`src/rtl/serial_add_sequencer.sv`:
```
// Bit-serial WIDTH-bit adder/subtractor. One full_adder cell is fed one
// operand bit pair per clock with a registered carry; the sum bits are
// shifted into a result register. Start/busy/done handshake.

// Single-bit full adder cell.
module full_adder (
  input  logic Ai,
  input  logic Bi,
  input  logic Cini,
  output logic Di,
  output logic Couti
);
  assign Di    = Ai ^ Bi ^ Cini;
  assign Couti = (Ai & Bi) | (Cini & (Ai ^ Bi));
endmodule

module serial_add_sequencer #(
  parameter int unsigned WIDTH = 32
) (
  input  logic             clk,
  input  logic             rst_n,
  input  logic             start,
  input  logic             op_sub,
  input  logic             cin,
  input  logic [WIDTH-1:0] A,
  input  logic [WIDTH-1:0] B,
  output logic             busy,
  output logic             done,
  output logic [WIDTH-1:0] D,
  output logic             cout,
  output logic             ovf
);

  localparam int unsigned CW = (WIDTH > 2) ? $clog2(WIDTH) : 1;
  localparam logic [CW-1:0] LAST_CNT = CW'(WIDTH - 1);

  typedef enum logic [1:0] {
    IDLE,
    RUN,
    DONE
  } state_t;

  state_t           state;
  state_t           state_next;
  logic             accept;
  logic             last_bit;

  logic [WIDTH-1:0] a_sh;
  logic [WIDTH-1:0] b_sh;
  logic             carry;
  logic [CW-1:0]    cnt;
  logic [WIDTH-2:0] res;
  logic [WIDTH-1:0] res_next;
  logic             fa_d;
  logic             fa_co;

  full_adder u_fa (
    .Ai    (a_sh[0]),
    .Bi    (b_sh[0]),
    .Cini  (carry),
    .Di    (fa_d),
    .Couti (fa_co)
  );

  // Incoming sum bit enters at the MSB; after WIDTH shifts it holds the full result.
  assign res_next = {fa_d, res};

  assign busy = (state == RUN);
  assign done = (state == DONE);

  // State register.
  always_ff @(posedge clk or negedge rst_n) begin
    if (!rst_n) state <= IDLE;
    else        state <= state_next;
  end

  // Next-state logic and datapath strobes; start is honoured in IDLE and DONE only.
  always_comb begin
    state_next = state;
    accept     = 1'b0;
    last_bit   = 1'b0;
    unique case (state)
      IDLE: begin
        if (start) begin
          accept     = 1'b1;
          state_next = RUN;
        end
      end
      RUN: begin
        if (cnt == LAST_CNT) begin
          last_bit   = 1'b1;
          state_next = DONE;
        end
      end
      DONE: begin
        if (start) begin
          accept     = 1'b1;
          state_next = RUN;
        end else begin
          state_next = IDLE;
        end
      end
      default: state_next = IDLE;
    endcase
  end

  // Operand shifters, carry, bit counter and result capture.
  // On the final bit the carry register still holds the carry into the MSB,
  // so overflow is taken directly from it rather than from a separate latch.
  always_ff @(posedge clk or negedge rst_n) begin
    if (!rst_n) begin
      a_sh  <= '0;
      b_sh  <= '0;
      carry <= 1'b0;
      cnt   <= '0;
      res   <= '0;
      D     <= '0;
      cout  <= 1'b0;
      ovf   <= 1'b0;
    end else if (accept) begin
      a_sh  <= A;
      b_sh  <= op_sub ? ~B : B;
      carry <= op_sub | cin;
      cnt   <= '0;
      res   <= '0;
    end else if (state == RUN) begin
      a_sh  <= a_sh >> 1;
      b_sh  <= b_sh >> 1;
      carry <= fa_co;
      cnt   <= cnt + CW'(1);
      res   <= res_next[WIDTH-1:1];
      if (last_bit) begin
        D    <= res_next;
        cout <= fa_co;
        ovf  <= carry ^ fa_co;
      end
    end
  end

endmodule

```
`config.mk`:
```
export PLATFORM = asap7
export DESIGN_NAME = serial_add_sequencer
export DESIGN_NICKNAME = d
export VERILOG_FILES = /design/src/rtl/serial_add_sequencer.sv
export SDC_FILE = /design/constraint.sdc
export NUM_CORES = 1
export LEC_CHECK = 0
export BUFFER_PORTS_ARGS = -buffer_cell BUFx2_ASAP7_75t_R
export CELL_PAD_IN_SITES_DETAIL_PLACEMENT = 0
export CELL_PAD_IN_SITES_GLOBAL_PLACEMENT = 2
export CORE_MARGIN = 0.75
export CORE_UTILIZATION = 40
export CORNER = TC
export DETAILED_ROUTE_END_ITERATION = 8
export PLACE_DENSITY = 0.9
export SETUP_SLACK_MARGIN = 10.0
export SLEW_MARGIN = 20
export SYNTH_ARGS = -nofsm -noshare
export SYNTH_HDL_FRONTEND = slang
export SYNTH_SLANG_ARGS = --single-unit
```
`constraint.sdc`:
```
# times in ps, capacitances in fF
create_clock -name clk -period 450 [get_ports clk]
set_clock_uncertainty 10 [all_clocks]
set_input_delay 22.5 -clock clk [delete_from_list [all_inputs] [get_ports clk]]
set_output_delay 22.5 -clock clk [all_outputs]
set_load 5 [all_outputs]
```
==> results of run 1 <==
synthesized netlist by cell type:
library cell  count  area [um^2]
OR5x1             1        0.117
AO32x1            2        0.233
DFFASRHQNx1     137         51.9
FAx1              1        0.204
AOI211x1         55         9.62
AO221x1           4        0.583
OAI22x1          32         4.67
OR3x1             2        0.175
INVx2             3        0.175
NOR2x1            7        0.612
OR4x1             1        0.102
BUFx12f           2        0.525
OAI21x1           2        0.233
NAND2x1          37         3.24
AO21x1           63         5.51
BUFx4f            8        0.933
XNOR2x2           3        0.481
AND3x1           62         5.42
XOR2x2           30         4.81
OR2x2             2        0.175
INVx1            44         1.92
AND2x2            2        0.175
BUFx2            38         2.77
OA21x2           37         3.78
BUFx3             4        0.350
AOI21x1           4        0.467
OA211x2           1        0.117
TIEHIx1           1       0.0437
cell families after synthesis:
family / after synthesis
AOI/OAI and AO/OA: 200
xor gates and xnor gates: 33
adders and majority gates: 1
buffers and inverters: 99
DFF: 137
other: 1
and+or+nand+nor: 114
report_power, final:
| part | internal [mW] | total (mW) | switching (mW) |
|---|---|---|---|
| Combinational | 0.439 | 0.879 | 0.440 |
| Sequential | 0.594 | 0.715 | 0.121 |
| Clock | 0.193 | 0.341 | 0.148 |
metal layers:
layer  vias to the layer above  part of all wire (%)
M7                           -                     0
M6                           0                     0
M5                           0                   1.9
M4                          62                   6.1
M3                         298                    53
M2                        4004                    39
M1                        2733                     -
worst reg2reg max path, stage delays in order, from the launching register on:
cell,delay [ps]
DFFASRHQNx1,89
INVx3,46
NAND2x1,32
BUFx8,61
AOI211x1,49
AO21x1,29
BUFx2,20
flip-flops by register name, indices dropped and copies added, names as in the netlist:
register	cells
state	2
ovf	1
D	32
cnt	5
carry	1
b_sh	32
res	31
a_sh	32
cout	1
through the flow:
step | setup slack, ps | cells | power, mW
floorplan | 184 | 721 | 1.40
global placement | 102 | 900 | 1.50
detailed placement | 100 | 900 | 1.51
CTS | 18.1 | 1118 | 1.94
global route | 16.7 | 1132 | 2.02
finish | 30.1 | 1132 | 1.94
worst paths after layout:
check | from | end | slack [ps] | depth (start not counted)
setup / recovery | state[0] | busy | 30 | 5
hold / removal | A[20] | a_sh[20] | 2 | 5
setup reg to reg | state[0] | a_sh[6] | 107 | 6
hold reg to reg | res[0] | res[0] | 50 | 1
max in group asynchronous | rst_n | D[24] | 321 | 8
min in group asynchronous | rst_n | D[6] | 15 | 6
area by class of cell:
| cell class | instances | area share, % |
|---|---|---|
| Clock buffer | 22 | 3.06 |
| Clock inverter | 9 | 0.603 |
| Inverter | 47 | 1.59 |
| Multi-Input combinational cell | 348 | 30.6 |
| Sequential cell | 137 | 39.0 |
| Tap cell | 116 | 2.54 |
| Tie cell | 137 | 4.50 |
| Timing Repair Buffer | 316 | 18.1 |
repair_timing:
action                                  CTS  global route
endpoints found under the hold margin   118            18
pin swaps                                 0             0
hold buffers                            187            12
endpoints found under the setup margin    1             1
gates resized for setup                   1             1
==> key figures, run 1 <==
Clocking
  – Clock Sinks: 137
  – Clock buffer depth: 2
  – Cell at the root of the clock tree: BUFx4
  – CTS tree: done
  – Worst skew pair latency: 84 ps
  – CTS buffer count: 17
  – Postcts setup bufs: 0
  – H-tree depth: 4
  – Clock slew at reported path FFs: 15 ps

Power and ir drop
  – Static leakage: 86.7 nW
  – Peak supply drop: 4370 uV
  – Pwr dens: 14,500 mW/mm^2

STA
  – Worst Max-Slew Pin Slew: 182 ps
  – Final hold viol count: 0
  – Max_slew headroom: 43.0%
  – Tmin final: 420 ps
  – Fin. max-slew vios: 0
  – Worst hold slack: 1.75 ps
  – FMAX: 2380 MHz
  – Fin Setup TNS: 0 ps
  – Tcrit/Tclk final: 93.3%
  – RSZ-0062 raised after global routing: no
  – Final setup violation count: 0

Drt
  – Vias: 7,097
  – DRT iter0 DRCs: 110
  – DR pass1 iterations: 3
  – M3 WL: 980 um
  – M4 Wirelength: 113 um
  – Via density: 6.27
  – Wire length on M2: 712 um
  – DRC errors left: 0
  – Avg WL per Cell: 1.63 um
  – Wirelength, routed: 1840 um
  – Post-route ant nets: 0

Setup path
  – CP required: 418 ps
  – Worst path cell trace: INVx3 -> NAND2x1 -> BUFx8 -> INVx2 -> BUFx2
  – Crit path capture type: primary output
  – CP max-delay cell: DFFASRHQNx1
  – Critical path's largest stage delay: 89 ps
  – WP buf/inv: 4
  – Crit path kind: flip-flop to primary output
  – Arrival time worst endpoint: 387 ps
  – CP Max Fanout: 61
  – CP top delay family: buffers and inverters
  – Worst Setup Start Kind: flip-flop

Floorplanning
  – Die area: 298 um^2
  – Ports: 105
  – FP Rows: 58
  – Die height: 17.3 um
  – Die W: 17.3 um
  – Starting Density: 40.4%
  – CORE AREA: 246 um^2

Final layout
  – Most frequent cells in the layout: BUFx2 (304), DFFASRHQNx1 (137), TIEHIx1 (137)
  – Reg area: 51.9 um^2
  – Proportion of layout cells with a drive suffix above 1: 41.9%
  – Most common cell after layout, fill and taps aside: BUFx2
  – Design area: 133 um^2
  – Area of the multi-input gates: 40.7 um^2
  – Final Util: 54.1%
  – Layout fillers: 1,299
  – # diodes: 0
  – Synth-to-layout area growth: 33.9%
  – NumNets Final: 1,074

Hold path
  – HP Class: input pin to flip-flop

Global routing
  – Overall Global Routing Usage: 7.85%
  – Global routing usage on M4: 1.95%
  – Number of global-route vias before repair: 6,900
  – First-pass GRT wire length: 3140 um
  – Largest net degree at the start of global routing: 114
  – Most used routing layer: M2
  – GRT Residual Overflow: 0
  – Grt M3 use: 16.6%
  – Grt M2 use: 17.7%

Logic synthesis
  – Cell area after synthesis: 99.4 um^2
  – Post-synthesis simple-gate area fraction: 10.1%
  – Largest family of logic cells by synthesized area: compound AO/OA/AOI/OAI gates
  – Yosys cell types: 28
  – Avg Cell Area, Syn: 0.170 um^2
  – Synth Instances: 585
  – Ys Warns: 1
  – Post-synthesis compound-gate area fraction: 25.4%
  – Seq cells post-synth: 137
  – Adder-cell share of the synthesized area: 0.205%
  – Sequential-to-total area share from yosys stat: 52.3%
  – Post-synthesis xor/xnor area fraction: 5.33%

Run status
  – Status: completed

Run
  – Number of max-cap violations: 0

Placed design
  – Port-buffer cells: 104
  – Dpl cell area: 113 um^2
  – GPL Wtd Cong: 0.521
  – Dpl hpwl: 1140 um
(Power assumes the default switching activity.)
==> inputs of run 2 (changes only) <==
--- a/config.mk
+++ b/config.mk
@@ -9,10 +9,10 @@
 export CELL_PAD_IN_SITES_DETAIL_PLACEMENT = 0
 export CELL_PAD_IN_SITES_GLOBAL_PLACEMENT = 2
 export CORE_MARGIN = 0.75
-export CORE_UTILIZATION = 40
+export CORE_UTILIZATION = 37
 export CORNER = TC
 export DETAILED_ROUTE_END_ITERATION = 8
-export PLACE_DENSITY = 0.9
+export PLACE_DENSITY = 0.88
 export SETUP_SLACK_MARGIN = 10.0
 export SLEW_MARGIN = 20
 export SYNTH_ARGS = -nofsm -noshare
==> constraint.sdc (replaced) <==
# times in ps, capacitances in fF
create_clock -name clk -period 360 [get_ports clk]
set_clock_uncertainty 10 [all_clocks]
set_input_delay 18 -clock clk [delete_from_list [all_inputs] [get_ports clk]]
set_output_delay 18 -clock clk [all_outputs]
set_load 5 [all_outputs]
==> key figures, run 2 (same netlist as run 1, synthesis figures left out) <==
Setup path
  – Worst Setup Start Kind: flip-flop
  – CP max-delay cell: DFFASRHQNx1
  – Critical path's largest stage delay: 66 ps (-24 ps)
  – CP required: 332 ps (-85 ps)
  – WP buf/inv: 4 (unchanged)
  – Crit path kind: flip-flop to primary output
  – CP Max Fanout: 34 (-44%)
  – Worst path cell trace: BUFx6f -> NAND2x2 -> BUFx12 -> INVx2 -> BUFx2
  – CP top delay family: buffers and inverters
  – Arrival time worst endpoint: 306 ps (-81 ps)
  – Crit path capture type: primary output

Clocking
  – Clock Sinks: 137 (unchanged)
  – Clock slew at reported path FFs: 16 ps (+2 ps)
  – CTS buffer count: 17 (unchanged)
  – Worst skew pair latency: 84 ps (about the same)
  – Cell at the root of the clock tree: BUFx4
  – H-tree depth: 4 (unchanged)
  – Clock buffer depth: 2 (unchanged)
  – CTS tree: done

Drt
  – Post-route ant nets: 0 (unchanged)
  – Avg WL per Cell: 1.66 um (+1.9%)
  – Vias: 7,268 (+2.4%)
  – Via density: 6.19 (-1.3%)
  – DRC errors left: 0 (unchanged)
  – Wirelength, routed: 1950 um (+5.8%)
  – DRT iter0 DRCs: 224 (+100%)
  – DR pass1 iterations: 3 (unchanged)

Placed design
  – Dpl hpwl: 1140 um (-0.22%)
  – GPL Wtd Cong: 0.516 (-1.0%)
  – Port-buffer cells: 104 (unchanged)

Floorplanning
  – Ports: 105 (unchanged)
  – Starting Density: 37.5% (-2.9 points)
  – Die height: 17.9 um (+3.6%)
  – Die W: 17.9 um (+3.6%)
  – Die area: 320 um^2 (+7.4%)
  – FP Rows: 60 (+3.4%)
  – CORE AREA: 265 um^2 (+7.7%)

Global routing
  – GRT Residual Overflow: 0 (unchanged)
  – Number of global-route vias before repair: 6,773 (-1.8%)
  – First-pass GRT wire length: 3160 um (+0.67%)
  – Largest net degree at the start of global routing: 114 (unchanged)
  – Overall Global Routing Usage: 7.44% (-0.40 points)

Final layout
  – Regs by FF count: D: 32 flops, a_sh: 32 flops, b_sh: 32 flops
  – Synth-to-layout area growth: 37.1%
  – NumNets Final: 1,112 (+3.5%)
  – # diodes: 0 (unchanged)
  – Proportion of layout cells with a drive suffix above 1: 44.2% (+2.2 points)
  – Most common cell after layout, fill and taps aside: BUFx2
  – Layout fillers: 1,387 (+6.8%)
  – Most frequent cells in the layout: BUFx2 (340), DFFASRHQNx1 (137), TIEHIx1 (137)
  – Final Util: 51.4% (-2.7 points)

Run status
  – Status: finished with violations
  – Violated checks: hold timing

STA
  – Worst hold slack: -0.0782 ps (-1.83 ps)
  – Worst Max-Slew Pin Slew: 174 ps (-8.32 ps)
  – Tcrit/Tclk final: 92.9%
  – Final hold viol count: 1 (+1)
  – Tmin final: 334 ps
  – FMAX: 2990 MHz
  – Fin Setup TNS: 0 ps (unchanged)
  – RSZ-0062 raised after global routing: no
  – Max_slew headroom: 45.6% (+2.6 points)
  – Fin. max-slew vios: 0 (unchanged)
  – Final setup violation count: 0 (unchanged)

Power and ir drop
  – Peak supply drop: 7020 uV (+61%)
  – Static leakage: 90.1 nW (+3.9%)
  – Pwr dens: 18,100 mW/mm^2 (+25%)

Hold path
  – HP Class: input pin to async pin

Run
  – Number of max-cap violations: 0 (unchanged)
[run 2: changes by cell type in the layout (fill, tap and decap cells not counted), sizes merged]
cell / delta
BUF: +40
INV: -1
[run 2: through the flow]
| stage | cell area [um^2] | power (mW) | setup WS [ps] | instances |
|---|---|---|---|---|
| after floorplan | 105 | 1.75 | 93.7 | 721 |
| after global placement | 114 | 1.88 | 68.6 | 905 |
| after detailed placement | 114 | 1.89 | 66.6 | 905 |
| after CTS | 133 | 2.46 | 10.7 | 1126 |
| after global routing | 136 | 2.57 | 12.2 | 1175 |
| final | 136 | 2.47 | 25.6 | 1175 |
[run 2: tightest hold or removal path: stages]
cell and delay, ps:
BUFx2 13, BUFx2 15, BUFx2 16, BUFx4 26, BUFx6f 35
[run 2: worst paths after layout]
kind | from | to | slack, ps | cells past startpoint
worst max-delay path | state[1] | busy | 26 | 5
worst min-delay path | rst_n | b_sh[3] | -0.08 | 5
worst max register to register | cnt[1] | D[2] | 39 | 5
worst min register to register | res[0] | res[0] | 50 | 1
max in group asynchronous | rst_n | state[0] | 283 | 5
min in group clk | A[1] | a_sh[1] | 5 | 5
[run 2: power by group]
part           switching [mW]  internal (mW)  leakage, nW  total (mW)
combinational           0.559          0.574         59.6        1.13
clock                   0.188          0.255         7.20       0.443
sequential              0.152          0.742         23.3       0.894
total                   0.899           1.57         90.1        2.47
[run 2: cell type report]
| cell class | count | area (um^2) | area share (%) |
|---|---|---|---|
| clock buffer | 24 | 4.34 | 3.19 |
| clock inverter | 8 | 0.729 | 0.535 |
| inverter | 47 | 2.10 | 1.54 |
| multi-input combinational | 348 | 40.8 | 29.9 |
| sequential | 137 | 51.9 | 38.1 |
| tap | 120 | 3.50 | 2.57 |
| tie | 137 | 5.99 | 4.40 |
| timing repair buffer | 354 | 26.8 | 19.7 |
[run 2: layer usage]
metal | wire length, um | track usage, % | vias to the layer above | share of wire, %
M7 | 0 | 0 | - | 0
M6 | 0 | 0 | 0 | 0
M5 | 36 | 1.54 | 2 | 1.8
M4 | 135 | 2.30 | 58 | 6.9
M3 | 992 | 15.1 | 307 | 51
M2 | 784 | 17.5 | 4091 | 40
M1 | - | - | 2810 | -
[run 2: what timing repair did]
action,4_1_cts,5_1_grt
hold buffers,188,47
endpoints found under the hold margin,133,36
gates cloned,1,0
setup buffers,0,2
pin swaps,0,0
endpoints found under the setup margin,1,1
==> inputs of run 3 (changes only) <==
--- a/config.mk
+++ b/config.mk
@@ -13,6 +13,7 @@
 export CORNER = TC
 export DETAILED_ROUTE_END_ITERATION = 8
 export PLACE_DENSITY = 0.88
+export RECOVER_POWER = 50
 export SETUP_SLACK_MARGIN = 10.0
 export SLEW_MARGIN = 20
 export SYNTH_ARGS = -nofsm -noshare
==> key figures, run 3 (same netlist as run 1, synthesis figures left out) <==
Global routing
  – GRT Residual Overflow: 0 (unchanged)
  – Number of global-route vias before repair: 6,773 (unchanged)
  – Largest net degree at the start of global routing: 114 (unchanged)
  – First-pass GRT wire length: 3160 um (unchanged)
  – Overall Global Routing Usage: 7.44% (unchanged)

Drt
  – Wirelength, routed: 1950 um (+0.15%)
  – DR pass1 iterations: 3 (unchanged)
  – DRT iter0 DRCs: 230 (+2.7%)
  – DRC errors left: 0 (unchanged)
  – Post-route ant nets: 0 (unchanged)
  – Avg WL per Cell: 1.66 um (+0.15%)
  – Via density: 6.22 (+0.48%)
  – Vias: 7,303 (+0.48%)

Setup path
  – CP top delay family: buffers and inverters
  – Critical path's largest stage delay: 66 ps (about the same)
  – CP required: 332 ps (about the same)
  – Worst reg2reg path startpoint: cnt[1]
  – CP max-delay cell: DFFASRHQNx1
  – Arrival time worst endpoint: 306 ps (about the same)
  – Worst Setup Start Kind: flip-flop
  – Flop-to-flop setup slack: 36 ps (-3 ps)
  – Crit path capture type: primary output
  – WP buf/inv: 4 (unchanged)
  – R2R depth: 5 (unchanged)
  – CP Max Fanout: 34 (unchanged)
  – Crit path kind: flip-flop to primary output
  – Worst path cell trace: BUFx6f -> NAND2x2 -> BUFx12 -> INVx2 -> BUFx2
  – R2r endpoint: D[2]

Hold path
  – Hold Path Stages: 5
  – Hold Startpoint: A[1]
  – Hold Path End: a_sh[1]
  – HP Class: input pin to flip-flop

Run status
  – Status: completed

Floorplanning
  – FP Rows: 60 (unchanged)
  – Die height: 17.9 um (unchanged)
  – Die area: 320 um^2 (unchanged)
  – Starting Density: 37.5% (unchanged)
  – CORE AREA: 265 um^2 (unchanged)
  – Ports: 105 (unchanged)
  – Die W: 17.9 um (unchanged)

Clocking
  – Clock buffer depth: 2 (unchanged)
  – Clock Sinks: 137 (unchanged)
  – CTS tree: done
  – Clock slew at reported path FFs: 15 ps (-2 ps)
  – CTS buffer count: 17 (unchanged)
  – Cell at the root of the clock tree: BUFx4
  – Worst skew pair latency: 84 ps (about the same)
  – H-tree depth: 4 (unchanged)

Final layout
  – Most frequent cells in the layout: BUFx2 (343), DFFASRHQNx1 (137), TIEHIx1 (137)
  – Layout fillers: 1,387 (unchanged)
  – Design area: 136 um^2 (-0.18%)
  – # diodes: 0 (unchanged)
  – Synth-to-layout area growth: 36.8%
  – Proportion of layout cells with a drive suffix above 1: 44.2% (unchanged)
  – Regs by FF count: D: 32 flops, a_sh: 32 flops, b_sh: 32 flops
  – NumNets Final: 1,112 (unchanged)
  – Reg area: 51.9 um^2 (unchanged)
  – Most common cell after layout, fill and taps aside: BUFx2
  – Area of the multi-input gates: 40.8 um^2 (unchanged)

STA
  – FMAX: 2990 MHz (about the same)
  – RSZ-0062 raised after global routing: no
  – Tmin final: 334 ps (-0.0539 ps)
  – Tcrit/Tclk final: 92.9% (about the same)
  – Fin Setup TNS: 0 ps (unchanged)
  – Final setup violation count: 0 (unchanged)
  – Worst Max-Slew Pin Slew: 305 ps (+130 ps)
  – Max_slew headroom: 4.81% (-41 points)
  – Final hold viol count: 0 (-1)
  – Fin. max-slew vios: 0 (unchanged)

Placed design
  – Port-buffer cells: 104 (unchanged)
  – Dpl hpwl: 1140 um (unchanged)
  – Dpl cell area: 114 um^2 (unchanged)
  – GPL Wtd Cong: 0.516 (unchanged)

Run
  – Number of max-cap violations: 0 (unchanged)

Power and ir drop
  – Static leakage: 89.6 nW (-0.49%)
  – Pwr dens: 18,200 mW/mm^2 (+0.21%)
  – Peak supply drop: 7000 uV (-0.19%)
  – Total power: 2.47 mW (about the same)
[run 3: final cells by class]
class                      instances  area share (%)
sequential                       137            38.2
inverter                          47            1.54
clock buffer                      24            3.20
clock inverter                     8           0.536
timing repair buffer             354            19.6
multi-input combinational        348            30.0
tap                              120            2.57
tie                              137            4.41
[run 3: power breakdown]
group	switching, mW	total [mW]	internal, mW
Clock	0.189	0.443	0.255
Combinational	0.559	1.13	0.574
Sequential	0.152	0.894	0.743
[run 3: metal layers]
metal	track usage [%]	up-vias	routed length, um
M7	0	-	0
M6	0	0	0
M5	1.54	2	35
M4	2.30	57	129
M3	15.1	315	995
M2	17.5	4119	790
M1	-	2810	-
[run 3: timing repair]
item                                    CTS  global route
gates cloned                              1             0
hold buffers                            188            47
endpoints found under the setup margin    1             1
endpoints found under the hold margin   133            36
setup buffers                             0             2
[run 3: worst max path at each step]
stage               depth (start not counted)  startpoint  slack [ps]  endpoint
finish                                      5    state[1]          26      busy
global route                                5    state[1]          12      busy
CTS                                         5    state[1]          11      busy
detailed placement                          5      cnt[1]          67      D[6]
global placement                            5      cnt[2]          69      D[5]
floorplan                                   6      cnt[2]          94     D[23]
[run 3: worst min-delay path, cell delays in order]
cell	delay, ps
BUFx2	15
BUFx2	18
BUFx2	18
AO221x1	25
BUFx2	18
[run 3: per-stage QoR]
stage / cells / hold WS [ps] / setup slack (ps) / utilization, %
after floorplan: 721 / -13.2 / 93.7 / -
after detailed placement: 905 / 32.7 / 66.6 / 42.8
final: 1175 / 5.01 / 25.6 / 51.3
after global routing: 1175 / 2.69 / 12.2 / 51.3
after global placement: 905 / 32.6 / 68.6 / 42.8
after CTS: 1126 / -31.8 / 10.7 / 50.0
